===== src/rtl/run_det_arbiter.sv =====
// Round-robin shared "RUN_LEN consecutive 1s" overlapping detector for NCH bit streams.
// Optional per-channel saturating match counters when MATCH_CNT_EN is defined.
module run_det_arbiter #(
  parameter int NCH     = 4,
  parameter int RUN_LEN = 3,
  parameter int CHW     = $clog2(NCH),
  parameter int CW      = $clog2(RUN_LEN)
`ifdef MATCH_CNT_EN
  ,
  parameter int MCW     = 8
`endif
) (
  input  logic           clk,
  input  logic           rst,
  input  logic [NCH-1:0] req,
  input  logic [NCH-1:0] bit_in,
  input  logic [NCH-1:0] clr,
  output logic [NCH-1:0] grant,
  output logic           det_valid,
  output logic [CHW-1:0] det_ch,
  output logic           det_z
`ifdef MATCH_CNT_EN
  ,
  input  logic [CHW-1:0] rd_ch,
  output logic [MCW-1:0] match_cnt
`endif
);

  logic [CHW-1:0] ptr;
  logic [CHW-1:0] gnt_idx;
  logic [CHW-1:0] cand;
  logic [NCH-1:0] elig;
  logic           found;
  logic           xfer;
  logic [CW-1:0]  cnt [NCH];
  logic [CW-1:0]  cur;
  logic           gbit;
  logic           hit;
  logic [CW-1:0]  nxt;

  assign elig = req & ~clr;

  // First eligible channel at or after ptr, wrapping from NCH-1 back to 0.
  always_comb begin
    grant   = '0;
    gnt_idx = '0;
    found   = 1'b0;
    cand    = '0;
    for (int k = 0; k < NCH; k++) begin
      cand = CHW'((int'(ptr) + k) % NCH);
      if (!found && elig[cand]) begin
        found       = 1'b1;
        gnt_idx     = cand;
        grant[cand] = 1'b1;
      end
    end
  end

  assign xfer = found;
  assign cur  = cnt[gnt_idx];
  assign gbit = bit_in[gnt_idx];
  assign hit  = gbit && (cur == CW'(RUN_LEN - 1));
  // A full run saturates the count so every further 1 also fires.
  assign nxt  = !gbit ? '0 : (hit ? cur : cur + CW'(1));

  always_ff @(posedge clk or posedge rst) begin
    if (rst) begin
      for (int i = 0; i < NCH; i++) cnt[i] <= '0;
      ptr       <= '0;
      det_valid <= 1'b0;
      det_ch    <= '0;
      det_z     <= 1'b0;
    end else begin
      for (int i = 0; i < NCH; i++) begin
        if (clr[i])
          cnt[i] <= '0;
        else if (xfer && gnt_idx == CHW'(i))
          cnt[i] <= nxt;
      end
      det_valid <= xfer;
      if (xfer) begin
        det_ch <= gnt_idx;
        det_z  <= hit;
        ptr    <= (int'(gnt_idx) == NCH - 1) ? '0 : gnt_idx + CHW'(1);
      end else begin
        det_z  <= 1'b0;
      end
    end
  end

`ifdef MATCH_CNT_EN
  logic [MCW-1:0] mcnt [NCH];

  always_ff @(posedge clk or posedge rst) begin
    if (rst) begin
      for (int i = 0; i < NCH; i++) mcnt[i] <= '0;
    end else begin
      for (int i = 0; i < NCH; i++) begin
        if (clr[i])
          mcnt[i] <= '0;
        else if (xfer && hit && gnt_idx == CHW'(i) && mcnt[i] != '1)
          mcnt[i] <= mcnt[i] + MCW'(1);
      end
    end
  end

  assign match_cnt = (int'(rd_ch) < NCH) ? mcnt[rd_ch] : '0;
`endif

endmodule


===== config.mk =====
export PLATFORM = ihp-sg13g2
export DESIGN_NAME = run_det_arbiter
export DESIGN_NICKNAME = d
export VERILOG_FILES = /design/src/rtl/run_det_arbiter.sv
export SDC_FILE = /design/constraint.sdc
export NUM_CORES = 1
export LEC_CHECK = 0
export ABC_AREA = 0
export BUFFER_PORTS_ARGS = -buffer_cell sg13g2_buf_4
export CAP_MARGIN = 20
export CORE_AREA = 20 20 83 86
export CTS_CLUSTER_DIAMETER = 50
export CTS_CLUSTER_SIZE = 8
export DETAILED_ROUTE_END_ITERATION = 7
export DIE_AREA = 0 0 103 106
export GPL_TIMING_DRIVEN = 0
export PLACE_DENSITY_LB_ADDON = 0.15
export SLEW_MARGIN = 20
export SYNTH_ARGS = -nofsm -noshare
export SYNTH_HDL_FRONTEND = slang
export SYNTH_SLANG_ARGS = --single-unit
export TNS_END_PERCENT = 10

===== constraint.sdc =====
create_clock -name clk -period 1.95 [get_ports clk]
set_input_delay 0.195 -clock clk [delete_from_list [all_inputs] [get_ports clk]]
set_output_delay 0.195 -clock clk [all_outputs]
set_load 0.02 [all_outputs]

==> results of run 1 <==
per-stage QoR:
| step | total power, mW | util |
|---|---|---|
| detailed placement | 0.631 | 0.509 |
| CTS | 0.714 | 0.516 |
| floorplan | 0.568 | - |
| finish | 0.707 | 0.516 |
| global placement | 0.626 | 0.501 |
| global route | 0.739 | 0.516 |
sequential cells by signal (all words and copies together), names as in the netlist:
register / flops
cnt: 8
det_valid: 1
ptr: 2
det_z: 1
det_ch: 2
layout by cell type, fill, tap and decap left out, types with 2 or more instances in the layout:
| master | netlist | layout |
|---|---|---|
| sg13g2_buf_4 | 1 | 22 |
| sg13g2_inv_1 | 14 | 14 |
| sg13g2_dfrbpq_1 | 14 | 14 |
| sg13g2_o21ai_1 | 13 | 13 |
| sg13g2_nand2_1 | 7 | 7 |
| sg13g2_nor2b_1 | 6 | 6 |
| sg13g2_nor2_1 | 4 | 4 |
| sg13g2_mux2_1 | 4 | 4 |
| sg13g2_buf_1 | 0 | 4 |
| sg13g2_nand2b_1 | 3 | 3 |
| sg13g2_a21oi_1 | 3 | 3 |
| sg13g2_nand3_1 | 3 | 3 |
| sg13g2_mux4_1 | 3 | 3 |
| sg13g2_nand3b_1 | 3 | 3 |
| sg13g2_buf_2 | 0 | 3 |
| sg13g2_buf_8 | 2 | 2 |
| sg13g2_nor2b_2 | 2 | 2 |
| sg13g2_nand4_1 | 2 | 2 |
| sg13g2_a22oi_1 | 2 | 2 |
| sg13g2_a221oi_1 | 2 | 2 |
power groups by stage:
| stage | registers [mW] | clock network [mW] | logic [mW] |
|---|---|---|---|
| 2_1_floorplan | 0.448 | 0 | 0.120 |
| 3_3_place_gp | 0.446 | 0 | 0.180 |
| 3_5_place_dp | 0.446 | 0 | 0.185 |
| 4_1_cts | 0.438 | 0.0907 | 0.186 |
| 5_1_grt | 0.439 | 0.0975 | 0.203 |
| 6_report | 0.438 | 0.0857 | 0.184 |
layout make-up:
class / count / area, µm² / share of cell area
multi-input cells: 65 / 762 / 0.391
flip-flops and latches: 14 / 686 / 0.352
inverters: 14 / 76.2 / 0.0391
clock buffers: 3 / 27.2 / 0.0140
plain buffers: 3 / 61.7 / 0.0317
repair buffers: 25 / 334 / 0.171
critical path: stages (launching register included):
cell and delay, ns:
sg13g2_dfrbpq_1 0.20, sg13g2_buf_8 0.07, sg13g2_buf_1 0.13, sg13g2_inv_1 0.07, sg13g2_a221oi_1 0.08, sg13g2_o21ai_1 0.12
sg13g2_buf_4 0.11, sg13g2_buf_1 0.19, sg13g2_mux4_1 0.32, sg13g2_xnor2_1 0.18, sg13g2_o21ai_1 0.12
final timing paths:
| check | startpoint | endpoint | cells after the start |
|---|---|---|---|
| max in group asynchronous | rst | cnt[5]$_DFFE_PP0P_ | 3 |
| min in group asynchronous | rst | det_valid$_DFF_PP0_ | 3 |
| worst max register to register | ptr[0]$_DFFE_PP0P_ | cnt[1]$_DFFE_PP0P_ | 10 |
| worst min-delay path | bit_in[2] | cnt[3]$_DFFE_PP0P_ | 3 |
| worst min register to register | det_ch[0]$_DFFE_PP0P_ | det_ch[0]$_DFFE_PP0P_ | 2 |
| worst max-delay path | ptr[0]$_DFFE_PP0P_ | cnt[1]$_DFFE_PP0P_ | 10 |
cells by family after synthesis:
logic type | share of synthesized area
flops | 0.433
xor+xnor | 0.00915
mux | 0.118
simple gates | 0.222
buf+inv | 0.0870
compound gates | 0.132
metal layers:
metal | track usage | vias to the layer above | share of wire
Metal1 | - | 401 | -
Metal2 | 0.101 | 333 | 0.50
Metal3 | 0.0665 | 8 | 0.49
Metal4 | 0 | 0 | 0.012
Metal5 | 0 | - | 0
==> flow_results.org, run 1 <==
** Route
- Drt first-iter violations :: 25
- Residual DRC :: 0
- Total vias in the final route :: 742
- Total length of routed Metal4 wires :: ~36 µm
- Routed wire length :: 2.92 mm
- Routed wl Metal3 :: 1.42 mm
- After detailed routing, the average wire length per cell comes to 23.6 µm.
- The count of nets left with antenna violations once routing finished came out at 0.
- Dividing the detail-routed via count by the number of cells gives 5.98.
- After detailed routing, the wire length on Metal2 is about 1.5 mm.
- First-pass detailed-route iteration total :: 3

** Worst setup path
- At the worst endpoint, the arrival time is 1.78 ns.
- Across all register-to-register paths, the minimum setup slack is 0.21 ns.
- Category of the most critical setup path :: reg2reg
- CP max FO :: 8
- Type of element launching the critical path :: register
- STA classifies the critical path endpoint as a register.
- Data on the critical path is required at its endpoint by just under 2 ns.

** Power and ir drop
- Net Sw Frac :: 0.216
- LEAKAGE :: 123 nW
- Internal power comes to 0.554 mW.
- The worst-case IR drop observed on VDD is ~2.1 mV.
- Part of the power in combinational logic :: 0.260
- The share of total power dissipated in sequential elements is 0.619.
- Power Dens Cells :: 363 nW/µm²
- Clock group share of total power :: 0.121
- Net load switching power :: 0.153 mW

** Timing
- Measured against its own limit, the worst slew margin works out to 0.902.
- Maximum clock frequency :: about 580 MHz
- Setup violations remaining at the end of the flow were counted as 0.
- Max-slew violation total from the final report :: 0
- Pins over their fanout limit :: 0
- Setup repair after global routing left no endpoint under its margin.
- On the final layout, the worst hold slack is 0.194 ns.
- At the pin with the least slew margin, the transition time is 0.246 ns.
- In the finished design, the share of the clock period the worst path needs comes to 0.891.
- Setup TNS Final :: 0 ns
- Post-Route Skew :: between 0.006 and 0.007 ns
- Final worst path period need :: 1.74 ns
- Final setup slack of the worst path :: 0.212 ns
- Final Hold Viols :: 0

** Clock network
- TritonCTS clock tree :: built
- Cts hold-fix bufs :: 0
- Total number of clock tree sinks :: 14
- For the worst-skew pair, the clock arrives at the later sink with an insertion delay of 0.17 ns.
- Number of resized instances in the post-cts repair step :: 0
- Cts bufs inserted :: 3
- After clock tree synthesis, the clock-pin slew on the worst setup and hold paths is 0.08 ns.
- Buffer levels on the longest clock path :: 2
- CTS root buf :: sg13g2_buf_2
- CTS H-Tree Depth :: 1
- Buffers added to address setup during post-CTS repair amount to 0.

** Floorplan
- The initialized floorplan defines 16 standard-cell rows.
- Starting density of the core :: 0.420
- I/O pin count :: 22
- For this floorplan the total number of well-tap instances is 0.
- In this run the horizontal extent of the chip is ~100 µm.
- The region available for standard cell placement spans 3770 µm².
- Die outline area :: 10900 µm²
- Die outline height :: 106 µm

** Place
- Once detailed placement completed, the half-perimeter wirelength came to 2.44 mm.
- Routability-driven placement finished with a final weighted congestion of 0.505.
- After detailed placement, the total cell area comes to about 1900 µm².
- Dpl ws :: 0.219 ns
- The count of buffers added on input and output ports is 21.
- The number of placed instances, taps included, is 121.

** Final layout
- Relative to the synthesized area, the layout overhead comes to 22.8%.
- The number of antenna diodes in the final layout is 0.
- The finished cells cover about 1900 µm².
- Number of non-filler instances in the completed layout :: between 100 and 150
- Of the cells placed in the final design, the portion with a size suffix greater than 1 is 0.258.
- Fill cells in the final layout number 231.
- Net count, final :: 140

** Synthesis
- Top post-synthesis cells by area :: sg13g2_dfrbpq_1 43%, sg13g2_o21ai_1 7.4%, sg13g2_mux4_1 7.2%
- Counting every net in the synthesized netlist gives 110.
- Share of synthesized area occupied by flip-flops and latches :: 0.433
- Of the post-synthesis cell area, the dominant cell type holds 0.433.
- Leading cell types by count after synthesis :: 14 x sg13g2_dfrbpq_1, 14 x sg13g2_inv_1, 13 x sg13g2_o21ai_1
- In this run, distinct cell masters in the synthesized netlist total 26.
- Synthesis produced a netlist whose cell count is 96.
- The most used flip-flop cell after synthesis is sg13g2_dfrbpq_1.
- Warnings from Yosys :: 1
- Mapped cell area :: 1590 µm²
- Averaged over all synthesized cells, the footprint is 16.5 µm².
- Number of synthesized register bits :: 14
- Biggest area consumer among synthesized cells :: sg13g2_dfrbpq_1

** GRT
- The via count of the first global-routing pass is about 830.
- In the global route stage, overall resource usage came out at 0.0406.
- The initial antenna violation count is 0.
- First-pass GRT wire length :: 4.92 mm
- Largest net degree at the start of global routing :: 9
- GRT overflow :: 0

** Flow run
- Across the run, the number of max-cap violations was 0.

** Worst hold path
- Class of the worst hold path :: in2reg

** Status
- The flow ran to the end, and the final reports show no timing, DRC or antenna violations.
Note: power is estimated with default switching activity, not from simulation.
==> run 2: changes to the inputs <==
- BUFFER_PORTS_ARGS: -buffer_cell sg13g2_buf_4 -> -buffer_cell sg13g2_buf_2
- GPL_TIMING_DRIVEN: 0 -> 1
==> run 2 against run 1 <==
Compared with the run above:
- global-route usage hardly changed
- non-clock buffer count decreased by 4
- utilization fell by 4.9 points
- routed wire length rose by 1.8%
- sequential cell count is the same
- first-iteration DRC count is 64% higher
==> flow_results.org, run 2 (synthesized netlist as in run 1, its figures left out) <==
** Status
- Run status :: finished clean

** GRT
- Largest net degree at the start of global routing :: 9
- Number of antenna violations at the first check in global routing :: 0
- Across every metal layer, demand over resource in global routing totals 0.0402.
- First-pass GRT wire length :: 4.74 mm
- Number of global-route vias before repair :: approximately 790
- After global routing the overflow that remains totals 0.

** Clock network
- The tree built by TritonCTS fans out to 14 sinks.
- Cts bufs inserted :: 3
- The number of gates resized after CTS was 0.
- Clock-pin slew was measured on the worst setup and hold paths at 0.07 ns.
- CTS root buf :: sg13g2_buf_2
- TritonCTS clock tree :: built
- In this run, post-CTS hold repair placed 0 buffers.
- Post-CTS Repair Setup Buffers :: 0
- In this run the deepest clock path goes through 2 buffers.
- Clock insertion delay at the later pin of the skew report :: ~0.17 ns
- CTS H-Tree Depth :: 1

** Route
- Dividing the detail-routed wire length by the instance count gives 24.8 µm.
- The routed design has around 3 mm of wire.
- Routed vias/inst :: 6.37
- After detailed routing, the number of remaining DRC violations is 0.
- After the first detailed-routing iteration, the DRC count stood at 41.
- First-pass detailed-route iteration total :: 4
- In this run the remaining antenna-violating nets after routing total 0.
- Total vias in the final route :: 764

** Worst setup path
- Minimum setup slack among reg-to-reg paths :: around 0.40 ns
- Data arrives at the worst endpoint at 1.59 ns.
- Type of element launching the critical path :: register
- For the worst setup path, the data required time is approximately 2.0 ns.
- CP max FO :: 8
- The critical path is of the reg2reg type.
- STA classifies the critical path endpoint as a register.

** Timing
- The max-fanout violation count came to 0.
- Setup repair after global routing left no endpoint under its margin.
- Final Hold Viols :: 0
- After layout, the minimum clock period comes to 1.55 ns.
- Max-slew violation total from the final report :: 0
- Final setup slack of the worst path :: 0.400 ns
- Maximum clock frequency :: 645 MHz
- Post-Route Skew :: 0.00372 ns
- Setup TNS Final :: 0 ns
- In the finished design, the share of the clock period the worst path needs comes to 0.795.
- Final setup violation count :: 0
- Actual slew at the worst max-slew pin :: 0.278 ns
- Slew Limit Headroom :: 0.889

** Final layout
- Filler cell count in the final layout :: 238
- Post-Route Utilization :: 0.467
- From synthesis to final layout, the design area changed by 11.2%.
- Layout cell share with drive strength beyond 1 :: 0.242
- Largest register FFs :: 8
- Most flop-heavy register :: cnt
- Net count, final :: 136
- Largest registers :: cnt x8, det_ch x2, ptr x2
- Most common cell after layout, fill and taps aside :: sg13g2_buf_2
- Antenna diode count :: 0
- In the layout the commonest cells are 24 x sg13g2_buf_2, 14 x sg13g2_inv_1, 14 x sg13g2_dfrbpq_1, 13 x sg13g2_o21ai_1, 7 x sg13g2_nand2_1.
- Post-route cell area :: 1760 µm²

** Floorplan
- The die covers 10900 µm².
- In this run the count of I/O pins placed on the die edge is 22.
- Die outline height :: 106 µm
- The total area inside the core boundary comes to 3770 µm².
- From left edge to right edge, the die measures 103 µm.
- For this floorplan the total number of well-tap instances is 0.
- The initial utilization of the core area, before any placement, comes to 0.420.
- After floorplanning, the core was divided into 16 placement rows.

** Power and ir drop
- The worst-case IR drop observed on VDD is 2.20 mV.
- For this design the static power due to leakage is 132 nW.
- Dividing total power by cell area gives a power density of 384 nW/µm².
- Final total power :: a little under 0.7 mW

** Place
- Detailed placement finished with a half-perimeter wire length of 2.45 mm.
- Dpl ws :: 0.326 ns
- RePlAce Congestion :: 0.495
- During placement, the flow inserted port buffers numbering 21.
- In this run the cell area measured after placement is between 1500 and 2000 µm².

** Worst hold path
- Class of the worst hold path :: in2reg

** Flow run
- Number of maximum-capacitance violations :: 0
[run 2: cell types whose count changed in the layout (fill, tap and decap cells not counted), sizes merged]
| cell | delta |
|---|---|
| buf | -4 |
[run 2: worst paths after layout]
check / endpoint / cells after the start / start
worst min-delay path: cnt[3]$_DFFE_PP0P_ / 3 / bit_in[2]
min in group asynchronous: det_z$_DFF_PP0_ / 2 / rst
max in group asynchronous: cnt[3]$_DFFE_PP0P_ / 3 / rst
worst max-delay path: cnt[5]$_DFFE_PP0P_ / 6 / ptr[1]$_DFFE_PP0P_
worst min register to register: det_ch[0]$_DFFE_PP0P_ / 2 / det_ch[0]$_DFFE_PP0P_
worst max register to register: cnt[5]$_DFFE_PP0P_ / 6 / ptr[1]$_DFFE_PP0P_
[run 2: layout make-up]
cell class | instances | area [µm²] | area share
inverters | 14 | 76.2 | 0.0432
multi-input cells | 65 | 762 | 0.432
clock buffers | 3 | 27.2 | 0.0154
repair buffers | 24 | 212 | 0.120
flip-flops and latches | 14 | 686 | 0.389
[run 2: through the flow]
| stage | std cells | hold WS [ns] |
|---|---|---|
| floorplan | 96 | 0.270 |
| global placement | 117 | 0.299 |
| detailed placement | 117 | 0.295 |
| CTS | 120 | 0.210 |
| global route | 120 | 0.212 |
| finish | 120 | 0.213 |
[run 2: routing by layer]
metal   part of all wire  vias to the layer above  wire (µm)  track usage
Metal5                 0                        -          0            0
Metal4             0.022                        0         65            0
Metal3              0.48                       18       1430       0.0678
Metal2              0.50                      355       1480       0.0970
Metal1                 -                      391          -            -
[run 2: where the power goes]
part / internal [mW] / switching [mW] / total, mW
registers: 0.425 / 0.0142 / 0.439
logic: 0.0725 / 0.0826 / 0.155
clock network: 0.0309 / 0.0523 / 0.0833
[run 2: worst max-delay path, cell delays in order, from the launching register on]
cell and delay (ns):
sg13g2_dfrbpq_1 0.27, sg13g2_inv_1 0.11, sg13g2_a22oi_1 0.13, sg13g2_and4_1 0.28
sg13g2_mux4_1 0.31, sg13g2_xnor2_1 0.18, sg13g2_o21ai_1 0.13
==> run 3: changes to the inputs <==
- clock period: 1.95 -> 1.3 ns (I/O delays scaled with it)
==> run 3 against run 2 <==
Compared with the run above:
- the flow now finishes with violations (setup timing)
- combinational power rose by 82%
- final area rose by 14%
- sequential cell count did not move
- first-iteration DRC count rose by 17%
- via count rose by 9.4%
- sequential power rose by 51%
- clock skew rose by 0.0053 ns
- global-route usage rose by 0.66 points
- largest power group unchanged
==> flow_results.org, run 3 (synthesized netlist as in run 1, its figures left out) <==
** Power and ir drop
- For this design the static power due to leakage is 118 nW.
- VDD sags by at most approximately 2.5 mV.
- In this run the power density over the cells is 534 nW/µm².
- Final total power :: between 1 and 1.5 mW

** Route
- Drt first-iter violations :: 48
- Total vias in the final route :: 836
- The highest layer touched by signal routing is Metal4.
- Residual DRC :: 0
- Using the TritonRoute via totals, the vias-per-cell ratio works out to 5.61.
- After detailed routing, the wire length on Metal2 is 1.83 mm.
- After detailed routing, the average wire length per cell comes to around 23 µm.
- Detailed routing placed a total of about 52 µm of wire on Metal4.
- Residual antenna-violating net count after detailed routing :: 0
- In the detailed route, the total length drawn on Metal3 is 1.57 mm.
- The pre-antenna-repair detailed-routing pass consisted of 4 iterations.
- For this block, the routed nets add up to 3.45 mm of wire.

** Timing
- Final Hold Viols :: 0
- Slew Limit Headroom :: 0.889
- The number of max-slew violations in the final report came to 0.
- Setup slack on the critical path of the routed design comes to -0.0147 ns.
- RSZ-0062 raised after global routing :: true
- Final period util :: 1.01
- Clock skew on the completed layout was measured at 0.00897 ns.
- The max-fanout violation count was 0.
- Maximum clock frequency :: around 760 MHz
- Final hold slack :: 0.145 ns
- At the pin with the least slew margin, the transition time is 0.278 ns.
- Final worst path period need :: 1.31 ns
- Setup violations remaining at the end of the flow were counted as 4.

** Clock network
- After clock tree synthesis, the clock-pin slew on the worst setup and hold paths is 0.08 ns.
- Total number of clock tree sinks :: 14
- In this run the clock root is driven by a sg13g2_buf_2.
- The clock passes through at most 2 buffers.
- TritonCTS built the clock tree.
- CTS built an H-tree with a depth of 1.
- The number of clock buffers added by TritonCTS is 3.
- The later pin in the worst-skew pair is clocked with a latency of ~0.17 ns.

** Floorplan
- I/O pin count :: 22
- Starting density of the core :: 0.420
- Placement row count :: 16
- The floorplan step defined a die boundary enclosing 10900 µm².
- DIE WIDTH :: roughly 100 µm
- The design received a total of 0 well taps at floorplan.
- Die outline height :: ~110 µm
- The core region is 3770 µm².

** Worst setup path
- For the worst setup path, the data required time is ~1.3 ns.
- Walking the worst path, the cells encountered are inv_2, a22oi_1, and4_2, mux4_1, xnor2_1, o21ai_1.
- Minimum setup slack among reg-to-reg paths :: -0.01 ns
- STA classifies the critical path endpoint as a register.
- STA puts the critical path data arrival time at 1.35 ns.
- Largest incremental delay on the critical path :: 0.28 ns
- Reg-to-reg critical path startpoint :: ptr[1]$_DFFE_PP0P_
- Category of the most critical setup path :: reg2reg
- Along the worst path, the maximum fanout reaches 4.
- Startpoint of the worst setup timing path :: ptr[1]$_DFFE_PP0P_
- STA classifies the critical path startpoint as a register.
- Slowest library cell on the worst path :: sg13g2_mux4_1

** Final layout
- Once layout is done, the placed cells without fillers occupy around 2000 µm².
- Most used cells in the layout excluding fill and tap cells :: 29 x sg13g2_buf_1, 26 x sg13g2_buf_2, 13 x sg13g2_o21ai_1, 12 x sg13g2_inv_1, 12 x sg13g2_dfrbpq_1
- Growth of design area from synthesis to finish :: 26.4%
- Most flop-heavy register :: cnt
- Largest registers :: cnt x8, det_ch x2, ptr x2
- Post-Route Utilization :: 0.531
- The register with the most flip-flops in the layout has 8 of them.
- For this run, the post-layout net count is 165.
- Most common cell after layout, fill and taps aside :: sg13g2_buf_1
- Of the cells placed in the final design, the portion with a size suffix greater than 1 is 0.262.
- Antenna diode count :: 0

** GRT
- Entering global routing, the biggest net connects 9 pins.
- GRT overflow :: 0
- The initial antenna violation count was 0.
- First-pass GRT wire length :: 5.55 mm
- Global-route usage over all layers :: 0.0467
- Number of global-route vias before repair :: around 910

** Place
- Placed inst area :: 1930 µm²
- Dpl ws :: -0.119 ns
- Input and output buffers added on the ports amount to 21.
- Half-perimeter wire length after detailed placement :: 2.86 mm
- The congestion estimate from routability-driven global placement came to 0.500.

** Flow run
- Number of maximum-capacitance violations :: 0

** Status
- Run status :: complete, but fails checks
- The final reports fail on setup timing.

** Worst hold path
- Class of the worst hold path :: in2reg
- The startpoint identified for the worst hold timing path is bit_in[3].
## run 3: cell count changes in the layout (fill, tap and decap cells not counted), moves of 2 or more
cell             change
sg13g2_buf_1        +26
sg13g2_buf_2         +2
sg13g2_dfrbpq_1      -2
sg13g2_dfrbpq_2      +2
sg13g2_inv_1         -2
sg13g2_inv_2         +2
## run 3: per-stage QoR
step,instances,TNS [ns]
floorplan,96,0
global placement,143,-0.814
detailed placement,143,-0.962
CTS,148,-0.0579
global route,149,-0.860
finish,149,-0.0379
## run 3: worst paths after layout
kind                                              end  cells past startpoint
max in group asynchronous       det_ch[0]$_DFFE_PP0P_                      3
worst min register to register  det_ch[0]$_DFFE_PP0P_                      2
worst min-delay path               cnt[1]$_DFFE_PP0P_                      3
worst max-delay path               cnt[3]$_DFFE_PP0P_                      6
min in group asynchronous       det_ch[1]$_DFFE_PP0P_                      2
worst max register to register     cnt[3]$_DFFE_PP0P_                      6
## run 3: area by class of cell
type	count	area, µm²
Fill cell	233	1770
Multi-Input combinational cell	65	775
Sequential cell	14	689
Timing Repair Buffer	53	434
Inverter	14	79.8
Clock buffer	3	27.2
## run 3: repair_timing
item | CTS | global route
pin swaps | 5 | 8
setup endpoints to repair | 10 | 13
hold buffers | 0 | 0
gates resized for setup | 6 | 3
setup buffers | 2 | 1
## run 3: metal layers
metal | GRT usage | vias up
Metal5 | 0 | -
Metal4 | 0 | 0
Metal3 | 0.0760 | 10
Metal2 | 0.117 | 377
Metal1 | - | 449
## run 3: where the power goes
part / internal (mW) / switching [mW]
clock: 0.0465 / 0.0804
combinational: 0.141 / 0.140
sequential: 0.639 / 0.0215
total: 0.827 / 0.242
## run 3: worst max-delay path, delay by kind of cell, from the launching register on
kind / cells / cell delay (ns)
muxes: 1 / 0.28
and+or+nand+nor: 1 / 0.24
AOI/OAI and AO/OA: 2 / 0.21
buffers and inverters: 1 / 0.04
DFF: 1 / 0.23
xor gates and xnor gates: 1 / 0.16
